--- src/rtl/leb128_decoder.sv ---
// rtl/leb128_decoder.sv - streaming LEB128 immediate decoder (signed/unsigned, overlong detection)
module leb128_decoder #(
    parameter int WIDTH     = 64,
    parameter int MAX_BYTES = 10
) (
    input  logic             clk,
    input  logic             reset,
    input  logic [7:0]       in_byte,
    input  logic             in_valid,
    output logic             in_ready,
    input  logic             is_signed,
    output logic [WIDTH-1:0] out_value,
    output logic [3:0]       out_len,
    output logic             out_valid,
    input  logic             out_ready,
    output logic             error
);

    // Payload bits of the last permitted byte that still land inside WIDTH.
    localparam int         U       = WIDTH - 7 * (MAX_BYTES - 1);
    localparam logic [6:0] HI_MASK = 7'(7'h7f << U);

    typedef enum logic [1:0] {IDLE, ACCUM, DONE, ERR} state_t;

    state_t           state, state_n;
    logic [WIDTH-1:0] acc, acc_n, value_n;
    logic [3:0]       count, count_n, len_n;
    logic             sgn, sgn_n;

    logic             take, sgn_eff, last, final_ok;
    logic [3:0]       count_inc;
    logic [6:0]       sh_cur, sh_next;
    logic [WIDTH-1:0] acc_or, ext;

    assign in_ready  = (state == IDLE) || (state == ACCUM);
    assign out_valid = (state == DONE);
    assign error     = (state == ERR);

    assign take      = in_valid && in_ready;
    assign count_inc = count + 4'd1;
    assign sh_cur    = 7'(count) * 7'd7;
    assign sh_next   = 7'(count_inc) * 7'd7;
    assign sgn_eff   = (state == IDLE) ? is_signed : sgn;
    assign acc_or    = ((state == IDLE) ? '0 : acc) | (WIDTH'(in_byte[6:0]) << sh_cur);
    // Shift amounts at or beyond WIDTH yield zero, so a full-length value gets no extension.
    assign ext       = (sgn_eff && in_byte[6]) ? ({WIDTH{1'b1}} << sh_next) : '0;
    assign last      = (count_inc == 4'(MAX_BYTES));
    assign final_ok  = sgn_eff ? ((in_byte[6:0] & HI_MASK) == (in_byte[U-1] ? HI_MASK : 7'd0))
                               : ((in_byte[6:0] & HI_MASK) == 7'd0);

    always_ff @(posedge clk) begin
        if (!reset) begin
            state     <= IDLE;
            acc       <= '0;
            count     <= '0;
            sgn       <= 1'b0;
            out_value <= '0;
            out_len   <= '0;
        end else begin
            state     <= state_n;
            acc       <= acc_n;
            count     <= count_n;
            sgn       <= sgn_n;
            out_value <= value_n;
            out_len   <= len_n;
        end
    end

    always_comb begin
        state_n = state;
        acc_n   = acc;
        count_n = count;
        sgn_n   = sgn;
        value_n = out_value;
        len_n   = out_len;
        case (state)
            IDLE, ACCUM: begin
                if (take) begin
                    acc_n   = acc_or;
                    count_n = count_inc;
                    sgn_n   = sgn_eff;
                    if (in_byte[7]) begin
                        state_n = last ? ERR : ACCUM;
                    end else if (last && !final_ok) begin
                        state_n = ERR;
                    end else begin
                        state_n = DONE;
                        value_n = acc_or | ext;
                        len_n   = count_inc;
                    end
                end
            end
            DONE: begin
                if (out_ready) begin
                    state_n = IDLE;
                    acc_n   = '0;
                    count_n = '0;
                end
            end
            default: state_n = ERR;
        endcase
    end

endmodule

--- config.mk ---
export PLATFORM = ihp-sg13g2
export DESIGN_NAME = leb128_decoder
export DESIGN_NICKNAME = d
export VERILOG_FILES = /design/src/rtl/leb128_decoder.sv
export SDC_FILE = /design/constraint.sdc
export NUM_CORES = 1
export LEC_CHECK = 0
export BUFFER_PORTS_ARGS = -buffer_cell sg13g2_buf_4
export CAP_MARGIN = 40
export CORE_AREA = 17 17 209 212
export DETAILED_ROUTE_END_ITERATION = 6
export DIE_AREA = 0 0 226 229
export GPL_TIMING_DRIVEN = 0
export HOLD_SLACK_MARGIN = 0.15
export PLACE_DENSITY = 0.61
export SYNTH_ARGS = -nofsm -noshare
export SYNTH_HDL_FRONTEND = slang
export SYNTH_SLANG_ARGS = --single-unit
export TNS_END_PERCENT = 10
--- constraint.sdc ---
create_clock -name clk -period 1.64 [get_ports clk]
set_input_delay 0.082 -clock clk [delete_from_list [all_inputs] [get_ports clk]]
set_output_delay 0.082 -clock clk [all_outputs]
set_load 0.005 [all_outputs]
==> qor.csv, run 1 <==
metric,value,unit
Mapped Cells,727,
Max Cap Viol,0,
final wirelength,32670,um
post-route ant nets,0,
final setup violation count,0,
cts bufs inserted,49,
Routed wire per std cell,29.62,um
failing checks,max-fanout violations,
max-fanout violation count,1,
TritonCTS clock tree,built,
maximum number of pins on one net before global-route repair,17,
Hold Path Stages,5,
HPWL after DPL,24330,um
startpoint types,flop,
Netlist cell types,31,
Hold EP,out_value[15]$_SDFFE_PN0P_,
initial antenna violation count,0,
H-tree depth,5,
Clock Sinks,139,
Clock Skew,0.007804,ns
reg2reg setup slack,0.09,ns
first-pass GRT wire length,49070,um
Port Buffers,83,
critical path arrival,1.78,ns
pwr dens,564.9,nW/um2
Avg Vias per Cell,5.996,
die width,226,um
Util after Layout,47.07,%
Global Route Usage Sum,8.502,%
post-synthesis register bit count,139,
worst r2r path cells,11,
class of the worst hold path,primary input to flop,
hold_ws,0.1867,ns
DRT iter0 DRCs,410,
Cell Rows,51,
"Top FF cell, synth",dfrbpq_1,
crit path kind,flop to flop,
reg-to-reg critical path startpoint,state[1]$_SDFFE_PN0P_,
Fmax achieved,0.6467,GHz
via count,6614,
Static Leak,1.328,uW
maximum net fanout on the critical path,8,
CP max-delay cell,mux2_1,
worst slew pin tran,0.3612,ns
worst reg2reg path endpoint,out_value[61]$_SDFFE_PN0P_,
RSZ-0062 raised after global routing,false,
status,"finished, violations left",
Final Cycle Share,94.29,%
Worst VDD drop,14850,uV
TAP cells,0,
Pins Over Slew Limit,0,
diodes inserted,0,
vias in the first global route,6869,
"slowest stage delay, CP",0.19,ns
Final nets,1107,
grt total ovfl,0,
Hold Startpoint,in_byte[1],
sequential area share after synthesis,53.44,%
worst-path cell chain,"buf_8, nor2_2, mux2_1, a221oi_1, nand2b_1, buf_8, buf_16, buf_8, buf_16, buf_4, a221oi_1",
Syn Area/Cell,17.53,um2
"most used cell, CP",buf_8,
Final GP Congestion,0.4700,
starting density of the core,34.52,%
Setup crit end kind,flop,
Core ar.,36920,um2
share of cells above drive strength 1,18.40,%
drt pass-1 iters,5,
Max Buffers Root-to-Sink,3,
Slew HR,85.59,%
Die Y,229,um
P&R area growth vs syn,36.36,%
yosys warns,1,
Root Driver,buf_8,
Crit path required time,1.88,ns
cell area after synthesis,12750,um2
post-route minimum period,1.546,ns
DRC viols,0,
clk slew on worst S/H paths,0.03,ns
Hold Fails Final Rpt,0,
IO Pins,84,
die area,51750,um2
Worst-Skew Late Latency,0.37,ns
setup TNS,0,ns
## cell usage after synthesis, drive strengths merged (7+ instances only)
master | instances | area, um2
and2 | 12 | 108.9
a21oi | 11 | 99.79
a221oi | 68 | 987.0
a22oi | 128 | 1389
nor2 | 80 | 602.4
o21ai | 15 | 136.1
nor3 | 7 | 107.0
and3 | 65 | 825.6
inv | 71 | 386.5
dfrbpq | 139 | 6809
nand2 | 13 | 94.35
buf | 93 | 919.9
## how the worst max path moves through the flow
stage / end / slack (ns) / start
after floorplan: state[0]$_SDFFE_PN0P_ / 0.39 / state[1]$_SDFFE_PN0P_
after global placement: out_value[3]$_SDFFE_PN0P_ / 0.18 / state[1]$_SDFFE_PN0P_
after global routing: out_value[34]$_SDFFE_PN0P_ / 0.004 / count[2]$_SDFFE_PN0P_
final: out_value[61]$_SDFFE_PN0P_ / 0.09 / state[1]$_SDFFE_PN0P_
after detailed placement: out_value[61]$_SDFFE_PN0P_ / -0.42 / state[1]$_SDFFE_PN0P_
after CTS: out_value[61]$_SDFFE_PN0P_ / -0.003 / count[2]$_SDFFE_PN0P_
## cells by family after synthesis
family	synth area share (%)
AND/OR/NAND/NOR	15.01
XOR/XNOR	0.3418
other	0.05696
multiplexers	0.2990
AO/OA/AOI/OAI	20.60
buffers and inverters	10.25
flip-flops	53.44
## per-stage QoR
stage | worst slack, ns | power, uW | instances | area, um2
2_1_floorplan | 0.3852 | 5258 | 865 | 13750
3_3_place_gp | 0.1788 | 5590 | 948 | 14950
3_5_place_dp | -0.4161 | 5652 | 1027 | 15530
4_1_cts | -0.002648 | 9849 | 1098 | 17290
5_1_grt | 0.003540 | 10130 | 1103 | 17380
6_report | 0.09362 | 9819 | 1103 | 17380
## sequential cells by signal (all words and copies together) (netlist names)
| register | cells |
|---|---|
| out_len | 4 |
| state | 2 |
| acc | 64 |
| sgn | 1 |
| out_value | 64 |
| count | 4 |
## layer usage
layer   share of wire (%)  track usage, %  up-vias  wire length [um]
Metal5              0.052               0        -                17
Metal3                 45           13.80      194             14640
Metal2                 51           20.65     3053             16530
Metal1                  -               -     3361                 -
Metal4                4.5          0.3774        6              1485
## final cells by class
cell class	count	area, um2
Clock inverter	11	59.88
Clock buffer	49	1504
Multi-Input combinational cell	423	4632
Timing Repair Buffer	178	2059
Sequential cell	139	6809
Buffer	93	919.9
Inverter	71	386.5
Tie cell	139	1009
Fill cell	2201	19540
## worst max-delay path: cells and delay by family (launching register included)
| family | cells | cell delay [ns] |
|---|---|---|
| mux | 1 | 0.19 |
| flops | 1 | 0.18 |
| buf+inv | 6 | 0.55 |
| compound gates | 2 | 0.28 |
| simple gates | 2 | 0.23 |
## placed cells by master (no fill, tap or decap), types with 3 or more instances in the layout
master         count
dfrbpq_1         139
and3_1            65
a22oi_1          128
nand2_1           13
buf_1            122
nor2_1            74
buf_16            19
a221oi_1          68
buf_4             95
nor2_2             6
o21ai_1           15
buf_8             36
buf_2             38
dlygate4sd3_1     10
a21oi_1           11
or2_1              3
nand2b_1           5
inv_1             82
nor3_2             6
nand3_1            3
tiehi            139
and2_1            12
## report_power, final
part / total (uW) / switching (uW) / internal [uW]
Sequential: 4820 / 48.3 / 4770
Clock: 4170 / 1260 / 2910
Combinational: 836 / 473 / 362
Total: 9820 / 1780 / 8040
## what timing repair did
action,CTS,global route
pin swaps,1,5
gates resized for setup,9,22
gates cloned,0,0
setup endpoints to repair,48,85
hold buffers,10,0
setup buffers,1,5
hold endpoints to repair,15,0
Power figures use the tool's default switching activity.
==> inputs of run 2 (changes only) <==
- ABC_AREA: not set -> 1
- PLACE_DENSITY: 0.61 -> 0.55
==> qor.csv, run 2 <==
metric,value,unit,change
via count,6715,,was 6614
startpoint types,flop,,unchanged
RSZ-0062 raised after global routing,true,,was false
diodes inserted,0,,unchanged
Routed wire per std cell,27.64,um,was 29.62 um
yosys warns,1,,unchanged
Final Cycle Share,96.63,%,was 94.29%
worst slew pin tran,0.3154,ns,was 0.3612 ns
Crit path required time,1.88,ns,about the same
final wirelength,33480,um,was 32670 um
Root Driver,buf_8,,unchanged
status,"finished, violations left",,unchanged
share of cells above drive strength 1,17.34,%,was 18.40%
Global Route Usage Sum,8.682,%,was 8.502%
maximum number of pins on one net before global-route repair,17,,unchanged
post-synth top area cell,dfrbpq_1,,unchanged
most frequent cells in the layout,"tiehi (139), dfrbpq_1 (137), nor2_1 (114)",,"was dfrbpq_1 (139), tiehi (139), a22oi_1 (128)"
grt total ovfl,0,,unchanged
synth top area cells,"dfrbpq_1 (54%), o21ai_1 (7.1%), nor2_1 (7.0%)",,"was dfrbpq_1 (53%), a22oi_1 (11%), a221oi_1 (7.7%)"
pwr dens,563.0,nW/um2,was 564.9 nW/um2
starting density of the core,34.47,%,was 34.52%
Mapped Cells,844,,was 727
Final GP Congestion,0.4832,,was 0.4700
worst reg2reg path endpoint,out_value[7]$_SDFFE_PN0P_,,was out_value[61]$_SDFFE_PN0P_
final setup violation count,0,,unchanged
vias in the first global route,7027,,was 6869
"most common cell after layout, fill and taps aside",tiehi,,
reg-to-reg critical path startpoint,state[1]$_SDFFE_PN0P_,,unchanged
most frequent cell after synthesis,dfrbpq_1,,unchanged
worst r2r path cells,13,,was 11
Max Cap Viol,0,,unchanged
post-synthesis register bit count,139,,unchanged
class of the worst hold path,primary input to flop,,unchanged
H-tree depth,5,,unchanged
post-route minimum period,1.585,ns,was 1.546 ns
Core ar.,36920,um2,unchanged
drt pass-1 iters,5,,unchanged
critical path arrival,1.82,ns,was 1.78 ns
Setup crit end kind,flop,,unchanged
Hold Fails Final Rpt,0,,unchanged
failing checks,max-fanout violations,,unchanged
Avg Vias per Cell,5.545,,was 5.996
Fmax achieved,0.6310,GHz,was 0.6467 GHz
Slew HR,87.42,%,was 85.59%
die width,226,um,unchanged
Max Buffers Root-to-Sink,3,,unchanged
Largest regs,"acc x64, out_value x64",,unchanged
die area,51750,um2,unchanged
HPWL after DPL,26040,um,was 24330 um
Clock Skew,0.007019,ns,was 0.007804 ns
cell area after synthesis,12730,um2,was 12750 um2
# placed instances,1117,,was 1027
top cells by instance count after synthesis,"dfrbpq_1 (139), nor2_1 (122), nand2_1 (107), o21ai_1 (100), a21oi_1 (94)",,"was dfrbpq_1 (139), a22oi_1 (128), nor2_1 (74), inv_1 (71), a221oi_1 (68)"
Worst-Skew Late Latency,0.37,ns,about the same
post-route ant nets,0,,unchanged
Static Leak,1.312,uW,was 1.328 uW
cts bufs inserted,49,,unchanged
"non-filler cells, final",1211,,was 1103
IO Pins,84,,unchanged
max-fanout violation count,1,,unchanged
Worst VDD drop,11200,uV,was 14850 uV
DRC viols,0,,unchanged
clk slew on worst S/H paths,0.02,ns,was 0.03 ns
Cell Rows,51,,unchanged
Clock Sinks,139,,unchanged
Setup crit end,out_value[7]$_SDFFE_PN0P_,,was out_value[61]$_SDFFE_PN0P_
Port Buffers,79,,was 83
P&R area growth vs syn,38.60,%,was 36.36%
Final nets,1215,,was 1107
TritonCTS clock tree,built,,unchanged
initial antenna violation count,0,,unchanged
Die Y,229,um,unchanged
TAP cells,0,,unchanged
Netlist cell types,26,,was 31
sequential area share after synthesis,53.51,%,was 53.44%
reg2reg setup slack,0.06,ns,was 0.09 ns
first-pass GRT wire length,49780,um,was 49070 um
crit path launch,state[1]$_SDFFE_PN0P_,,unchanged
"Top FF cell, synth",dfrbpq_1,,unchanged
share of the synthesized area in the top cell type,53.51,%,was 53.44%
hold_ws,0.1835,ns,was 0.1867 ns
DRT iter0 DRCs,347,,was 410
Syn Area/Cell,15.08,um2,was 17.53 um2
crit path kind,flop to flop,,unchanged
maximum net fanout on the critical path,8,,unchanged
Pins Over Slew Limit,0,,unchanged
-- run 2: timing repair --
action | in CTS | in global routing
endpoints found under the setup margin | 86 | 83
setup buffers | 13 | 14
endpoints found under the hold margin | 40 | 0
pin swaps | 10 | 12
hold buffers | 11 | 0
resized for setup | 58 | 24
-- run 2: logic make-up after synthesis --
family / synth area share (%)
compound gates: 18.55
other cells: 0.05703
xor+xnor: 0.1141
simple gates: 20.73
flops: 53.51
buf+inv: 7.043
-- run 2: worst min path at each step --
stage          slack [ns]  cells after the start                   endpoint        from
2_1_floorplan        0.17                      1      state[1]$_SDFFE_PN0P_   out_ready
3_3_place_gp         0.25                      2      state[1]$_SDFFE_PN0P_   out_ready
3_5_place_dp         0.26                      2      state[1]$_SDFFE_PN0P_   out_ready
4_1_cts              0.15                      5       acc[10]$_SDFFE_PN0P_  in_byte[3]
5_1_grt              0.16                      4       acc[59]$_SDFFE_PN0P_  in_byte[3]
6_report             0.18                      7  out_value[0]$_SDFFE_PN0P_  in_byte[7]
-- run 2: layout make-up --
cell class / instances / area, um2
fill: 2236 / 19280
sequential: 139 / 6813
multi-input combinational: 582 / 5077
timing repair buffer: 171 / 2214
clock buffer: 49 / 1504
tie: 139 / 1009
buffer: 63 / 642.3
inverter: 57 / 323.0
clock inverter: 11 / 59.88
-- run 2: critical path: stages, from the launching register on --
cell,delay [ns]
dfrbpq_1,0.19
nor2_2,0.13
buf_8,0.11
o21ai_1,0.12
o21ai_1,0.14
nand3_1,0.15
nand2_2,0.07
buf_4,0.11
buf_8,0.09
buf_8,0.08
buf_8,0.08
nor2_1,0.04
nor2b_1,0.08
nor2b_1,0.06
-- run 2: stage by stage --
step                      worst slack [ns]  total power, uW  util [%]   TNS, ns  area (um2)
after floorplan                     0.3710             5260         -         0       13730
final                              0.05529             9933     47.78         0       17640
after detailed placement           -0.5627             5667     41.39    -31.85       15280
after global placement            -0.07012             5611     40.29   -0.5360       14880
after CTS                        -0.007290             9935     47.17  -0.01242       17410
after global routing              -0.06317            10260     47.78    -1.648       17640
-- run 2: metal layers --
metal | vias to the layer above | track usage [%] | wire, um
Metal1 | 3507 | - | -
Metal2 | 3026 | 20.15 | 16010
Metal3 | 175 | 14.90 | 15880
Metal4 | 7 | 0.2573 | 1513
Metal5 | - | 0 | 70
-- run 2: where the power goes --
| part | switching (uW) | internal (uW) |
|---|---|---|
| combinational | 536 | 393 |
| clock | 1270 | 2910 |
| sequential | 49.9 | 4770 |
